### config.mk
export PLATFORM = ihp-sg13g2
export DESIGN_NAME = operand_src_pipe_flat
export DESIGN_NICKNAME = d
export VERILOG_FILES = /design/src/rtl/operand_src_pipe_if.sv /design/src/rtl/operand_src_pipe.sv /design/src/flat_wrapper.sv
export SDC_FILE = /design/constraint.sdc
export NUM_CORES = 1
export LEC_CHECK = 0
export ABC_AREA = 1
export BUFFER_PORTS_ARGS = -buffer_cell sg13g2_buf_2
export CAP_MARGIN = 20
export CORE_ASPECT_RATIO = 0.5
export CORE_MARGIN = 18
export CORE_UTILIZATION = 51
export CTS_CLUSTER_SIZE = 8
export DETAILED_ROUTE_END_ITERATION = 10
export PLACE_DENSITY = 0.83
export SLEW_MARGIN = 30
export SYNTH_ARGS = -nofsm -noshare
export SYNTH_HDL_FRONTEND = slang
export SYNTH_SLANG_ARGS = --single-unit
### constraint.sdc
create_clock -name clk -period 1.2 [get_ports clk]
set_input_delay 0.24 -clock clk [delete_from_list [all_inputs] [get_ports clk]]
set_output_delay 0.24 -clock clk [all_outputs]
set_load 0.01 [all_outputs]
### src/rtl/operand_src_pipe_if.sv
`default_nettype none
// +--------------------------------------------------------------------------+
// | operand_src_pipe_if                                                       |
// | Decode-side request, forwarding taps and ALU-side handshake for src1.     |
// | Revision: 1.0                                                             |
// +--------------------------------------------------------------------------+
interface operand_src_pipe_if #(
  parameter int WIDTH    = 32,
  parameter int PC_WIDTH = 4,
  parameter int ADDR_W   = 4
);
  logic              in_valid;
  logic              in_ready;
  logic [1:0]        select;
  logic [WIDTH-1:0]  rn;
  logic [ADDR_W-1:0] rn_addr;
  logic [WIDTH-1:0]  rs;
  logic [ADDR_W-1:0] rs_addr;
  logic [PC_WIDTH-1:0] pc_out;
  logic              fwd_ex_valid;
  logic [ADDR_W-1:0] fwd_ex_addr;
  logic [WIDTH-1:0]  fwd_ex_data;
  logic              fwd_mem_valid;
  logic [ADDR_W-1:0] fwd_mem_addr;
  logic [WIDTH-1:0]  fwd_mem_data;
  logic              flush;
  logic              out_valid;
  logic              out_ready;
  logic [WIDTH-1:0]  src1;
  logic              src1_fwd;

  modport master (
    output in_valid, select, rn, rn_addr, rs, rs_addr, pc_out,
           fwd_ex_valid, fwd_ex_addr, fwd_ex_data,
           fwd_mem_valid, fwd_mem_addr, fwd_mem_data,
           flush, out_ready,
    input  in_ready, out_valid, src1, src1_fwd
  );

  modport slave (
    input  in_valid, select, rn, rn_addr, rs, rs_addr, pc_out,
           fwd_ex_valid, fwd_ex_addr, fwd_ex_data,
           fwd_mem_valid, fwd_mem_addr, fwd_mem_data,
           flush, out_ready,
    output in_ready, out_valid, src1, src1_fwd
  );
endinterface
`default_nettype wire

### src/rtl/operand_src_pipe.sv
`default_nettype none
// +--------------------------------------------------------------------------+
// | operand_src_pipe                                                          |
// | ALU src1 select (Rn/Rs/PC/zero) with EX/MEM forwarding, delivered through |
// | a two-entry valid/ready skid buffer. Forwarding exists only when the      |
// | macro OPSEL_FWD_EN is defined.                                            |
// | Revision: 1.0                                                             |
// +--------------------------------------------------------------------------+
module operand_src_pipe #(
  parameter int WIDTH    = 32,
  parameter int PC_WIDTH = 4,
  parameter int ADDR_W   = 4
) (
  input  wire logic           clk,
  input  wire logic           rst,
  operand_src_pipe_if.slave   bus
);

  typedef enum logic [1:0] {
    ST_EMPTY = 2'd0,
    ST_ONE   = 2'd1,
    ST_FULL  = 2'd2
  } state_e;

  state_e            state_q, state_d;
  logic [WIDTH-1:0]  main_data_q, main_data_d;
  logic              main_fwd_q, main_fwd_d;
  logic [WIDTH-1:0]  skid_data_q, skid_data_d;
  logic              skid_fwd_q, skid_fwd_d;

  logic              w_in_ready;
  logic              w_out_valid;
  logic              w_accept;
  logic              w_fire;
  logic [WIDTH-1:0]  w_pc_ext;
  logic [WIDTH-1:0]  w_reg_val;
  logic [ADDR_W-1:0] w_reg_addr;
  logic [WIDTH-1:0]  w_opnd;
  logic              w_opnd_fwd;

  // in_ready depends only on registered state and rst, never on out_ready.
  assign w_in_ready  = !rst && (state_q != ST_FULL);
  assign w_out_valid = (state_q != ST_EMPTY);
  assign w_accept    = bus.in_valid && w_in_ready && !bus.flush;
  assign w_fire      = w_out_valid && bus.out_ready;

  assign w_reg_val  = bus.select[0] ? bus.rs      : bus.rn;
  assign w_reg_addr = bus.select[0] ? bus.rs_addr : bus.rn_addr;

`ifdef OPSEL_FWD_EN
  logic w_ex_hit;
  logic w_mem_hit;
  assign w_ex_hit  = bus.fwd_ex_valid  && (bus.fwd_ex_addr  == w_reg_addr);
  assign w_mem_hit = bus.fwd_mem_valid && (bus.fwd_mem_addr == w_reg_addr);
`else
  logic w_unused_fwd;
  assign w_unused_fwd = ^{bus.fwd_ex_valid, bus.fwd_ex_addr, bus.fwd_ex_data,
                          bus.fwd_mem_valid, bus.fwd_mem_addr, bus.fwd_mem_data,
                          w_reg_addr};
`endif

  always_comb begin
    w_pc_ext                 = '0;
    w_pc_ext[PC_WIDTH-1:0]   = bus.pc_out;
    w_opnd                   = '0;
    w_opnd_fwd               = 1'b0;
    case (bus.select)
      2'b00, 2'b01: begin
`ifdef OPSEL_FWD_EN
        // The younger EX result shadows the older MEM result.
        if (w_ex_hit) begin
          w_opnd     = bus.fwd_ex_data;
          w_opnd_fwd = 1'b1;
        end else if (w_mem_hit) begin
          w_opnd     = bus.fwd_mem_data;
          w_opnd_fwd = 1'b1;
        end else begin
          w_opnd     = w_reg_val;
        end
`else
        w_opnd = w_reg_val;
`endif
      end
      2'b10:   w_opnd = w_pc_ext;
      default: w_opnd = '0;
    endcase
  end

  always_comb begin
    state_d     = state_q;
    main_data_d = main_data_q;
    main_fwd_d  = main_fwd_q;
    skid_data_d = skid_data_q;
    skid_fwd_d  = skid_fwd_q;
    case (state_q)
      ST_EMPTY: begin
        if (w_accept) begin
          state_d     = ST_ONE;
          main_data_d = w_opnd;
          main_fwd_d  = w_opnd_fwd;
        end
      end
      ST_ONE: begin
        if (w_accept && w_fire) begin
          main_data_d = w_opnd;
          main_fwd_d  = w_opnd_fwd;
        end else if (w_accept) begin
          state_d     = ST_FULL;
          skid_data_d = w_opnd;
          skid_fwd_d  = w_opnd_fwd;
        end else if (w_fire) begin
          state_d     = ST_EMPTY;
        end
      end
      ST_FULL: begin
        if (w_fire) begin
          state_d     = ST_ONE;
          main_data_d = skid_data_q;
          main_fwd_d  = skid_fwd_q;
        end
      end
      default: state_d = ST_EMPTY;
    endcase
    // A fire in the flush cycle still completes; everything behind it is lost.
    if (bus.flush) begin
      state_d = ST_EMPTY;
    end
  end

  always_ff @(posedge clk) begin
    if (rst) begin
      state_q     <= ST_EMPTY;
      main_data_q <= '0;
      main_fwd_q  <= 1'b0;
      skid_data_q <= '0;
      skid_fwd_q  <= 1'b0;
    end else begin
      state_q     <= state_d;
      main_data_q <= main_data_d;
      main_fwd_q  <= main_fwd_d;
      skid_data_q <= skid_data_d;
      skid_fwd_q  <= skid_fwd_d;
    end
  end

  assign bus.in_ready  = w_in_ready;
  assign bus.out_valid = w_out_valid;
  assign bus.src1      = main_data_q;
  assign bus.src1_fwd  = main_fwd_q;

endmodule
`default_nettype wire

### src/flat_wrapper.sv
// flat-port wrapper written by rule: the top's interface ports become plain ports
module operand_src_pipe_flat 
#(
  parameter int WIDTH    = 32,
  parameter int PC_WIDTH = 4,
  parameter int ADDR_W   = 4
)
  (clk, rst, bus_in_valid, bus_select, bus_rn, bus_rn_addr, bus_rs, bus_rs_addr, bus_pc_out, bus_fwd_ex_valid, bus_fwd_ex_addr, bus_fwd_ex_data, bus_fwd_mem_valid, bus_fwd_mem_addr, bus_fwd_mem_data, bus_flush, bus_out_ready, bus_in_ready, bus_out_valid, bus_src1, bus_src1_fwd);
  operand_src_pipe_if #(.WIDTH(WIDTH), .PC_WIDTH(PC_WIDTH), .ADDR_W(ADDR_W)) bus_i ();
  input  wire logic clk;
  input  wire logic rst;
  input wire logic [$bits(bus_i.in_valid)-1:0] bus_in_valid;
  input wire logic [$bits(bus_i.select)-1:0] bus_select;
  input wire logic [$bits(bus_i.rn)-1:0] bus_rn;
  input wire logic [$bits(bus_i.rn_addr)-1:0] bus_rn_addr;
  input wire logic [$bits(bus_i.rs)-1:0] bus_rs;
  input wire logic [$bits(bus_i.rs_addr)-1:0] bus_rs_addr;
  input wire logic [$bits(bus_i.pc_out)-1:0] bus_pc_out;
  input wire logic [$bits(bus_i.fwd_ex_valid)-1:0] bus_fwd_ex_valid;
  input wire logic [$bits(bus_i.fwd_ex_addr)-1:0] bus_fwd_ex_addr;
  input wire logic [$bits(bus_i.fwd_ex_data)-1:0] bus_fwd_ex_data;
  input wire logic [$bits(bus_i.fwd_mem_valid)-1:0] bus_fwd_mem_valid;
  input wire logic [$bits(bus_i.fwd_mem_addr)-1:0] bus_fwd_mem_addr;
  input wire logic [$bits(bus_i.fwd_mem_data)-1:0] bus_fwd_mem_data;
  input wire logic [$bits(bus_i.flush)-1:0] bus_flush;
  input wire logic [$bits(bus_i.out_ready)-1:0] bus_out_ready;
  output wire logic [$bits(bus_i.in_ready)-1:0] bus_in_ready;
  output wire logic [$bits(bus_i.out_valid)-1:0] bus_out_valid;
  output wire logic [$bits(bus_i.src1)-1:0] bus_src1;
  output wire logic [$bits(bus_i.src1_fwd)-1:0] bus_src1_fwd;
  assign bus_i.in_valid = bus_in_valid;
  assign bus_i.select = bus_select;
  assign bus_i.rn = bus_rn;
  assign bus_i.rn_addr = bus_rn_addr;
  assign bus_i.rs = bus_rs;
  assign bus_i.rs_addr = bus_rs_addr;
  assign bus_i.pc_out = bus_pc_out;
  assign bus_i.fwd_ex_valid = bus_fwd_ex_valid;
  assign bus_i.fwd_ex_addr = bus_fwd_ex_addr;
  assign bus_i.fwd_ex_data = bus_fwd_ex_data;
  assign bus_i.fwd_mem_valid = bus_fwd_mem_valid;
  assign bus_i.fwd_mem_addr = bus_fwd_mem_addr;
  assign bus_i.fwd_mem_data = bus_fwd_mem_data;
  assign bus_i.flush = bus_flush;
  assign bus_i.out_ready = bus_out_ready;
  assign bus_in_ready = bus_i.in_ready;
  assign bus_out_valid = bus_i.out_valid;
  assign bus_src1 = bus_i.src1;
  assign bus_src1_fwd = bus_i.src1_fwd;
  operand_src_pipe #(.WIDTH(WIDTH), .PC_WIDTH(PC_WIDTH), .ADDR_W(ADDR_W)) u_core (.clk(clk), .rst(rst), .bus(bus_i));
endmodule
**Word level (Yosys, flattened, before mapping)**

Cells that the tools add are included.

- Equal/unequal tests: 10
- Reduce and logical (&&, ||, !) cells: 16
- Multiplexer cells: 16
- Bitwise logic cells: 1

Operators with widths:

| operator | number |
|---|---|
| two-way mux 32 bit | 4 |
| case mux 32 bit (3 select lines) | 1 |
| case mux 32 bit (2 select lines) | 1 |
| two-way mux 2 bit | 5 |
| AND reduction 4 bit | 2 |
| != test 2 x 1 -> 1 bit, second input constant | 3 |
| case mux 2 bit (3 select lines) | 1 |
| logical AND 1 bit | 5 |
| equality test 2 x 1 -> 1 bit, second input constant | 2 |
| equality test 2 bit, second input constant | 2 |
| zero test 2 bit | 2 |
| != test 2 bit, second input constant | 2 |
| OR reduction 2 bit | 2 |
| two-way mux 1 bit | 3 |
| != test 3 x 1 -> 1 bit, second input constant | 1 |
| case mux 1 bit (3 select lines) | 1 |
| AND reduction 3 bit | 1 |
| nonzero test 3 bit | 1 |
| zero test 1 bit | 2 |
| nonzero test 2 bit | 1 |
| NOT 1 bit | 1 |

- Input port bits: 157
- Word-level logic and storage cells: 47
- Output and inout port bits: 35
- Register bits: 67

**Longest topological paths before layout**

Gate-level depths: netlist (run 1).

- Depth after elaboration: 7
- Depth in mapped cells: 10
- Gate-level depth less buffers: 7

**Least setup slack after synthesis (run 1)**

Ideal clock, no wire load.

- Path kind: input -> register
- From: in rst
- To: reg u_core.skid_data_q[2]
- Stages: 7
- Arrival: 0.902 ns
- Library setup time: 0.127 ns
- Required time: 1.073 ns
- Buffers on the path: 2
- Slack: 0.171 ns
- Path through: buf_16 -> nor2_2 -> nand2_2 -> nor3_2 -> buf_8 -> nand2_2 -> a21oi_2

- Word-level cells in the longest chain between the ends: 7

Ends and longest elaborated chain:

| item | RTL line | source |
|---|---|---|
| from (decl) | flat_wrapper.sv:11 | `input wire logic rst;` |
| zero test 1 bit | operand_src_pipe.sv:42 | `assign w_in_ready = !rst && (state_q != ST_FULL);` |
| logical AND 1 bit | operand_src_pipe.sv:42 |  |
| logical AND 1 bit (2 in a row) | operand_src_pipe.sv:44 | `assign w_accept = bus.in_valid && w_in_ready && !bus.flush;` |
| logical AND 1 bit | operand_src_pipe.sv:104 | `if (w_accept && w_fire) begin` |
| NOT 1 bit (no line) | - |  |
| AND reduction 3 bit (no line) | - |  |
| to (signal assigned) | operand_src_pipe.sv:141 | `skid_data_q <= skid_data_d;` |
| to (decl) | operand_src_pipe.sv:28 | `logic [WIDTH-1:0] skid_data_q, skid_data_d;` |

Parallel ways exist; a longest one is shown, timed or not.
A chain may end at the register's enable or synchronous reset.

**Worst setup path after layout (run 1)**

- From: reg u_core.state_q[1]
- To: out bus_in_ready

- Word-level cells in the longest chain between the ends: 2

Ends and longest elaborated chain:

| item | RTL line | source |
|---|---|---|
| from (decl) | operand_src_pipe.sv:25 | `state_e state_q, state_d;` |
| from (signal assigned) | operand_src_pipe.sv:138 | `state_q <= state_d;` |
| != test 2 bit | operand_src_pipe.sv:42 |  |
| logical AND 1 bit | operand_src_pipe.sv:42 |  |
| to (decl) | flat_wrapper.sv:27 | `output wire logic [$bits(bus_i.in_ready)-1:0] bus_in_ready;` |

No other way between the ends.

==> flow_summary.toml, run 1 <==
[global_route]
antenna_found_initial = 0
grt_usage = 0.0840
gr-total-overflow = 0
grt_pass1_vias = 4229
grt_max_degree = 17
grt_pass1_wl_mm = 26.0

[final_layout]
post-route-util = 0.703
fin_cells = 820
finalInstanceArea_um2 = 10200
seq_area_um2 = 3230
multi_input_area_um2 = 4000
synthToLayoutAreaGrowth_pct = 30.3
diodes = 0
fin_nets = 965
nFillCells = 743
drive_gt1_frac = 0.240

[logic_synthesis]
synthSimpleGateAreaFrac = 0.497
yosysWarnings = 1
synthTopCellsByArea = "dfrbpq_1 (41%), nor2_1 (14%), nand2_1 (13%)"
synthFlopType = "dfrbpq_1"
muxShareOfSynthArea = 0
synthDistinctLibCells = 21
synth_top_area_frac = 0.411
ys_seq_elements = 66
synthMostInstantiatedCell = "nor2_1"
synthXorXnorAreaFrac = 0
synth_area_leader_cell = "dfrbpq_1"
synth_area_um2 = 7870
ys_top_cells_by_count = "nor2_1 (153), nand2_1 (144), dfrbpq_1 (66)"
synth_comb_area_leader = "simple AND/OR/NAND/NOR gates"
synth-compound-area-share = 0.0118
syn_area_per_cell_um2 = 13.3
yosysSeqAreaShare = 0.411
synthCells = 593

[timing]
max_freq_ghz = 0.901
fin_crit_sh = 0.925
final-hold-violation-count = 0
drv_fanout = 1
setup_viol = 0
rsz0062_at_grt = "no"
final-max-slew-violation-count = 0
worst_clock_skew_ns = 0.00335
slew_headroom = 0.896
fin_crit_ns = 1.11
worst_slew_pin_slew_ns = 0.260

[critical_path]
required_ns = 0.96
crit_type = "register to primary output"
endpoint_kind = "primary output"
start_kind = "register"
cp_max_fo = 8
cp.arrival_ns = 0.87

[placed_design]
place_area_um2 = 9410
placed_cells = 789
io_buffers = 108
hpwl_mm = 13.0
place.gp.congestion = 0.529

[status]
status = "finished with violations"
violations = "max-fanout violations"

[clocking]
cts-resized-gates = 0
cts_setup_buffers = 0
tritoncts = "done"
root_buffer = "buf_8"
clkLatencyLatePin_ns = 0.29
cts_hold_buf = 0
clk_path_buf_depth = 2
htree_levels = 4
clk_pin_slew_ns = 0.03
cts_sinks = 66
cts_buffers = 17

[die]
tapCellCount = 0
core.rowCount = 22
die_area_um2 = 26200
ioPinCount = 192
start_util = 0.540
die_w_um = 212
fp.coreArea_um2 = 14600
die_h_um = 124

[power_and_ir_drop]
p_leak_nw = 336
p_total_w = 0.00647
pwr_density_cell_nw_per_um2 = 632
ir_drop_v = 0.0116

[drt]
drc_errors = 0
wire_per_inst_um = 19.8
detail-route-antenna-nets = 0
wl_mm = 16.2
routed_via_density = 4.96
dr.pass1.iters = 4
dr_total_vias = 4068
drt_iter0_drc = 164

[worst_hold_path]
worstHoldPathType = "primary input to register"

[job]
max-cap-violations = 0
## flip-flops by register name, indices dropped and copies added, names as in the netlist
signal / count
u_core.bus.src1: 32
u_core.skid_data_q: 32
u_core.state_q: 2
## stage by stage
stage / hold WS (ns) / setup WS [ns] / setup TNS, ns
2_1_floorplan: 0.284 / 0.171 / 0
6_report: 0.147 / 0.0905 / 0
4_1_cts: 0.137 / 0.0533 / 0
3_3_place_gp: 0.293 / -0.0290 / -0.130
3_5_place_dp: 0.295 / -0.0486 / -0.222
5_1_grt: 0.145 / 0.0107 / 0
## cells by family after synthesis
| group | after synthesis |
|---|---|
| buffers and inverters | 51 |
| AND/OR/NAND/NOR | 465 |
| AO/OA/AOI/OAI | 9 |
| flip-flops | 66 |
| other | 2 |
## layout make-up
class,count,area share
Tie cell,67,0.0475
Multi-Input combinational cell,474,0.390
Sequential cell,66,0.316
Clock inverter,14,0.00744
Inverter,12,0.00673
Clock buffer,17,0.0731
Timing Repair Buffer,170,0.160
## power breakdown
part | internal [W] | switching [W]
Combinational | 0.000265 | 0.000279
Sequential | 0.00305 | 0.0000186
Clock | 0.00203 | 0.000829
## routing by layer
layer | GRT usage | vias to the layer above | routed length [um] | part of all wire
Metal3 | 0.131 | 67 | 7040 | 0.43
Metal2 | 0.214 | 1749 | 8830 | 0.54
Metal1 | - | 2252 | - | -
Metal4 | 0 | 0 | 353 | 0.022
Metal5 | 0 | - | 0 | 0
## final timing paths
path | endpoint | slack [ns] | start | cells past startpoint
worst max-delay path | bus_in_ready | 0.09 | u_core.state_q[1] | 5
worst min register to register | u_core.skid_data_q[0] | 0.30 | u_core.skid_data_q[0] | 2
worst min-delay path | u_core.state_q[0] | 0.15 | bus_flush | 4
worst max register to register | u_core.skid_data_q[7] | 0.11 | u_core.state_q[0] | 7
## placed cells by master, fill, tap and decap left out
cell / n
buf_2: 125
buf_1: 31
tiehi: 66
nor3_2: 29
inv_1: 24
a21oi_2: 2
buf_16: 16
a21oi_1: 7
nor2b_1: 32
nand3_1: 37
dfrbpq_1: 66
nand2b_1: 61
inv_2: 2
buf_8: 9
nand2_1: 144
buf_4: 6
nand2_2: 5
nor2_2: 3
tielo: 1
nor2_1: 153
nand4_1: 1
## critical path, stage by stage, from the launching register on
cell	delay [ns]
dfrbpq_1	0.19
inv_2	0.05
nor2_2	0.07
buf_4	0.13
nor2_1	0.04
buf_2	0.09
(Power assumes the default switching activity.)
==> run 2, diff against run 1 <==
--- a/config.mk
+++ b/config.mk
@@ -14,6 +14,7 @@
 export CTS_CLUSTER_SIZE = 8
 export DETAILED_ROUTE_END_ITERATION = 10
 export PLACE_DENSITY = 0.83
+export REMOVE_ABC_BUFFERS = 1
 export SLEW_MARGIN = 30
 export SYNTH_ARGS = -nofsm -noshare
 export SYNTH_HDL_FRONTEND = slang
==> run 2 against run 1 <==
The run still ends with max-fanout violations unresolved. Routed wire length up 3.3%. Non-clock buffer count up 5. Sequential share of layout area down 0.15 points. Hold slack worse by 0.0021 ns. Global-route usage up 0.30 points. Highest routed layer unchanged. Clock-buffer cell count unchanged. Core utilization up 0.37 points.
==> flow_summary.toml, run 2 (synthesis results as in run 1) <==
[critical_path]
slowest_stage = "dfrbpq_1"
crit_top_cell = "nor2_2"
cp.arrival_ns = 0.88
crit_type = "register to primary output"
cp.depth = 5
cp_num_buf_inv = 3
critical_path.max_stage_delay_ns = 0.19
required_ns = 0.96
crit_family = "buffers and inverters"
r2r_slack_ns = 0.10
cp_cell_sequence = "inv_2 -> nor2_2 -> buf_8 -> nor2_2 -> buf_2"
cp_max_fo = 7
start_kind = "register"
endpoint_kind = "primary output"
r2r_cells = 8

[timing]
final-hold-violation-count = 0
worst_slew_pin_slew_ns = 0.275
max_freq_ghz = 0.890
setup_viol = 0
drv_fanout = 1
slew_headroom = 0.890
final-max-slew-violation-count = 0
fin_crit_ns = 1.12
worst_clock_skew_ns = 0.0107
totalNegativeSetupSlack_ns = 0
fin_crit_sh = 0.936
fin_ws_ns = 0.0765

[power_and_ir_drop]
internal_power_w = 0.00534
p_sw_frac = 0.174
power_frac_comb = 0.085
p_total_w = 0.00647
p_leak_nw = 334
pwr_density_cell_nw_per_um2 = 628
p_sw_w = 0.00113
p_clk_frac = 0.441
pwr-share-seq = 0.474
ir_drop_v = 0.0106

[drt]
routed_via_density = 4.94
wire_per_inst_um = 20.3
drt_iter0_drc = 217
dr_total_vias = 4074
dr.pass1.iters = 4
detail-route-antenna-nets = 0
wl_metal4_um = 420
metal3_length_mm = 6.62
wl_mm = 16.8
wl_metal2_mm = 9.72
drc_errors = 0

[clocking]
clkLatencyLatePin_ns = 0.29
htree_levels = 4
tritoncts = "done"
clk_path_buf_depth = 2
clk_pin_slew_ns = 0.03
root_buffer = "buf_8"
cts_sinks = 66
cts_setup_buffers = 0
cts_buffers = 17

[placed_design]
hpwl_mm = 13.2
io_buffers = 108
dpl_worst_slack_ns = -0.0415
place.gp.congestion = 0.512

[die]
die_area_um2 = 26200
die_w_um = 212
fp.coreArea_um2 = 14600
ioPinCount = 192
core.rowCount = 22
start_util = 0.540
die_h_um = 124
tapCellCount = 0

[status]
status = "finished with violations"
violations = "max-fanout violations"

[final_layout]
synthToLayoutAreaGrowth_pct = 31.0
diodes = 0
final_common_cell = "nor2_1"
nFillCells = 724
drive_gt1_frac = 0.241
most-common-layout-cells = "nor2_1 (152), nand2_1 (142), buf_2 (123)"
fin_nets = 970
post-route-util = 0.707

[global_route]
grt_pass1_vias = 4217
grt_usage = 0.0869
grt_pass1_wl_mm = 26.7
grt_max_degree = 17
gr-total-overflow = 0
antenna_found_initial = 0

[worst_hold_path]
worstHoldPathType = "primary input to register"
hold-path-cell-count = 4

[job]
max-cap-violations = 0
-- run 2: cell types whose count changed in the layout (fill, tap and decap cells not counted), moves of 2 or more --
cell	before	now
buf_1	31	38
buf_2	125	123
nand2_2	5	7
nand2_1	144	142
-- run 2: power by group through the flow --
stage / logic, W / clock network (W) / registers, W
final: 0.000548 / 0.00285 / 0.00307
after detailed placement: 0.000536 / 0 / 0.00310
after global routing: 0.000611 / 0.00300 / 0.00307
after CTS: 0.000543 / 0.00289 / 0.00307
after global placement: 0.000526 / 0 / 0.00309
after floorplan: 0.000264 / 0 / 0.00310
-- run 2: worst reg2reg max path, stage by stage (launching register included) --
cell and delay [ns]:
dfrbpq_1 0.19, inv_2 0.07, nand2_1 0.09, nor2_1 0.08, nand2b_1 0.12, buf_1 0.14
buf_2 0.14, nor2b_1 0.10, nor3_2 0.06
-- run 2: final cells by class --
type,instances,area (um2),share of cell area
sequential,66,3240,0.314
inverter,12,68.9,0.00669
multi-input combinational,474,4010,0.389
timing repair buffer,175,1680,0.163
tie,67,486,0.0472
clock buffer,17,749,0.0727
clock inverter,14,76.2,0.00740
-- run 2: per-layer routing --
layer	vias to the layer above	share of wire	track usage
Metal3	68	0.39	0.124
Metal2	1745	0.58	0.237
Metal1	2261	-	-
Metal5	-	0	0
Metal4	0	0.025	0.000340
-- run 2: final timing paths --
check	startpoint	to
worst min register to register	u_core.skid_data_q[8]	u_core.skid_data_q[8]
worst max register to register	u_core.state_q[1]	u_core.skid_data_q[20]
worst max-delay path	u_core.state_q[1]	bus_in_ready
worst min-delay path	bus_flush	u_core.state_q[0]
-- run 2: what timing repair did --
| item | 4_1_cts | 5_1_grt |
|---|---|---|
| hold buffers | 0 | 0 |
| resized for setup | 2 | 8 |
| setup endpoints to repair | 1 | 31 |
-- run 2: metrics by stage --
step	cells	hold slack (ns)	instance area, um2
2_1_floorplan	619	0.277	7790
3_3_place_gp	794	0.293	9440
3_5_place_dp	794	0.300	9440
4_1_cts	825	0.119	10300
5_1_grt	825	0.127	10300
6_report	825	0.145	10300
==> run 3, diff against run 2 <==
--- a/config.mk
+++ b/config.mk
@@ -10,10 +10,10 @@
 export CAP_MARGIN = 20
 export CORE_ASPECT_RATIO = 0.5
 export CORE_MARGIN = 18
-export CORE_UTILIZATION = 51
+export CORE_UTILIZATION = 46
 export CTS_CLUSTER_SIZE = 8
 export DETAILED_ROUTE_END_ITERATION = 10
-export PLACE_DENSITY = 0.83
+export PLACE_DENSITY = 0.79
 export REMOVE_ABC_BUFFERS = 1
 export SLEW_MARGIN = 30
 export SYNTH_ARGS = -nofsm -noshare
==> constraint.sdc (replaced) <==
create_clock -name clk -period 0.9 [get_ports clk]
set_input_delay 0.18 -clock clk [delete_from_list [all_inputs] [get_ports clk]]
set_output_delay 0.18 -clock clk [all_outputs]
set_load 0.01 [all_outputs]
==> run 3 against run 2 <==
The run ends with max-fanout violations, negative setup slack unresolved. Worst setup slack worse by 0.29 ns. Cell area rose by 19%. Sequential power increased by 34%. Routed wire length rose by 38%. Final cell count grew 5.2%. Core utilization up 2.5 points. Via count is 21% higher. Sequential share of layout area is 5.0 points lower. Clock skew fell by 0.0066 ns. Critical endpoint is now u_core.bus.src1[9]. Largest power group unchanged.
==> flow_summary.toml, run 3 (synthesis results as in run 1) <==
[power_and_ir_drop]
pwr-share-seq = 0.457
ir_drop_v = 0.0398
p_leak_nw = 417
power_frac_comb = 0.108
pwr_density_cell_nw_per_um2 = 731
p_sw_frac = 0.190
p_clk_frac = 0.434
internal_power_w = 0.00726
p_sw_w = 0.00170

[timing]
setup_viol = 67
worst_slew_pin_slew_ns = 0.286
fin_crit_sh = 1.23
max_freq_ghz = 0.902
fin_ws_ns = -0.209
final-max-slew-violation-count = 0
final-hold-violation-count = 0
totalNegativeSetupSlack_ns = -7.29
worst_clock_skew_ns = 0.00413
drv_fanout = 1
rsz0062_at_grt = "yes"
fin_crit_ns = 1.11
slew_headroom = 0.886

[die]
start_util = 0.470
ioPinCount = 192
fp.coreArea_um2 = 16700
die_w_um = 221
die_h_um = 128
die_area_um2 = 28400
tapCellCount = 0
core.rowCount = 24

[critical_path]
endpoint_kind = "register"
required_ns = 1.05
critical_path.max_stage_delay_ns = 0.20
cp_num_buf_inv = 5
r2r_cells = 10
start_kind = "register"
r2r_slack_ns = -0.21
crit_type = "register to register"
crit_family = "buffers and inverters"
cp.arrival_ns = 1.26
cp_max_fo = 8
r2r-end = "u_core.bus.src1[9]"
cp_cell_sequence = "buf_8 -> nor2_2 -> buf_2 -> buf_8 -> buf_16 -> buf_16 -> nand2_2 -> nand2_2 -> nor2_2 -> nor2_1"
cp.depth = 10
r2r_start = "u_core.state_q[0]"
slowest_stage = "dfrbpq_2"

[global_route]
grt_usage = 0.0903
grt_pass1_vias = 4488
antenna_found_initial = 0
grt_pass1_wl_mm = 29.4
gr-total-overflow = 0
grt_max_degree = 17

[drt]
metal3_length_mm = 8.21
wl_mm = 23.2
drc_errors = 0
wire_per_inst_um = 26.7
routed_via_density = 5.68
drt_iter0_drc = 422
dr.pass1.iters = 5
wl_metal2_mm = 13.0
dr_total_vias = 4928
wl_metal4_mm = 1.95
detail-route-antenna-nets = 0

[placed_design]
hpwl_mm = 13.7
place_area_um2 = 9900
place.gp.congestion = 0.490
placed_cells = 820
dpl_worst_slack_ns = -0.216
io_buffers = 108

[job]
max-cap-violations = 0

[clocking]
cts_sinks = 66
cts_buffers = 17
clk_path_buf_depth = 2
cts_hold_buf = 0
htree_levels = 4
clkLatencyLatePin_ns = 0.29
clk_pin_slew_ns = 0.03
root_buffer = "buf_8"
tritoncts = "done"

[final_layout]
fin_cells = 868
finalInstanceArea_um2 = 12200
most-common-layout-cells = "buf_2 (118), nor2_1 (105), nand2_1 (100)"
drive_gt1_frac = 0.415
nFillCells = 669
multi_input_area_um2 = 4450
seq_area_um2 = 3240
fin_nets = 1013
diodes = 0
synthToLayoutAreaGrowth_pct = 55.7
final_common_cell = "buf_2"

[worst_hold_path]
hold-path-cell-count = 5
min_from = "bus_flush"
worstHoldPathType = "primary input to register"
hold_end = "u_core.state_q[0]"

[status]
status = "finished with violations"
violations = "max-fanout violations, negative setup slack"
[run 3: cell types whose count changed in the layout (fill, tap and decap cells not counted), sizes merged]
| cell | before | now |
|---|---|---|
| buf | 192 | 235 |
[run 3: routing by layer]
| metal | vias up | part of all wire | track usage |
|---|---|---|---|
| Metal1 | 2363 | - | - |
| Metal2 | 2280 | 0.56 | 0.258 |
| Metal3 | 274 | 0.35 | 0.120 |
| Metal4 | 11 | 0.084 | 0.00211 |
| Metal5 | - | 0.0018 | 0 |
[run 3: per-stage QoR]
step	utilization	hold slack (ns)	total power (W)
final	0.733	0.164	0.00896
after detailed placement	0.592	0.299	0.00489
after floorplan	-	0.230	0.00449
after global placement	0.591	0.297	0.00488
after global routing	0.733	0.172	0.00919
after CTS	0.685	0.116	0.00880
[run 3: cell type report]
class,instances,share of cell area
Multi-Input combinational cell,474,0.363
Sequential cell,66,0.264
Timing Repair Buffer,218,0.257
Clock buffer,17,0.0612
Tie cell,67,0.0397
Inverter,12,0.00830
Clock inverter,14,0.00622
[run 3: worst max path at each step]
stage	startpoint	to	slack [ns]
2_1_floorplan	u_core.state_q[0]	u_core.bus.src1[10]	-0.72
3_5_place_dp	rst	u_core.bus.src1[27]	-0.22
4_1_cts	u_core.state_q[0]	bus_in_ready	-0.17
6_report	u_core.state_q[0]	u_core.bus.src1[9]	-0.21
5_1_grt	u_core.state_q[0]	u_core.bus.src1[29]	-0.33
3_3_place_gp	rst	u_core.bus.src1[31]	-0.19
[run 3: repair_timing]
action | in CTS | in global routing
pin swaps | 34 | 31
gates resized for setup | 89 | 118
setup endpoints to repair | 66 | 68
setup buffers | 16 | 2
[run 3: worst reg2reg max path: cells and delay by family, from the launching register on]
kind                   cells  stage delay, ns
flip-flops                 1            0.20
buffers and inverters      5            0.45
AND/OR/NAND/NOR            5            0.33
[run 3: power by group through the flow]
stage / Combinational (W) / Clock, W / Sequential, W
6_report: 0.000971 / 0.00389 / 0.00410
5_1_grt: 0.00105 / 0.00404 / 0.00410
4_1_cts: 0.000829 / 0.00388 / 0.00409
3_5_place_dp: 0.000765 / 0 / 0.00413
3_3_place_gp: 0.000749 / 0 / 0.00413
2_1_floorplan: 0.000353 / 0 / 0.00414
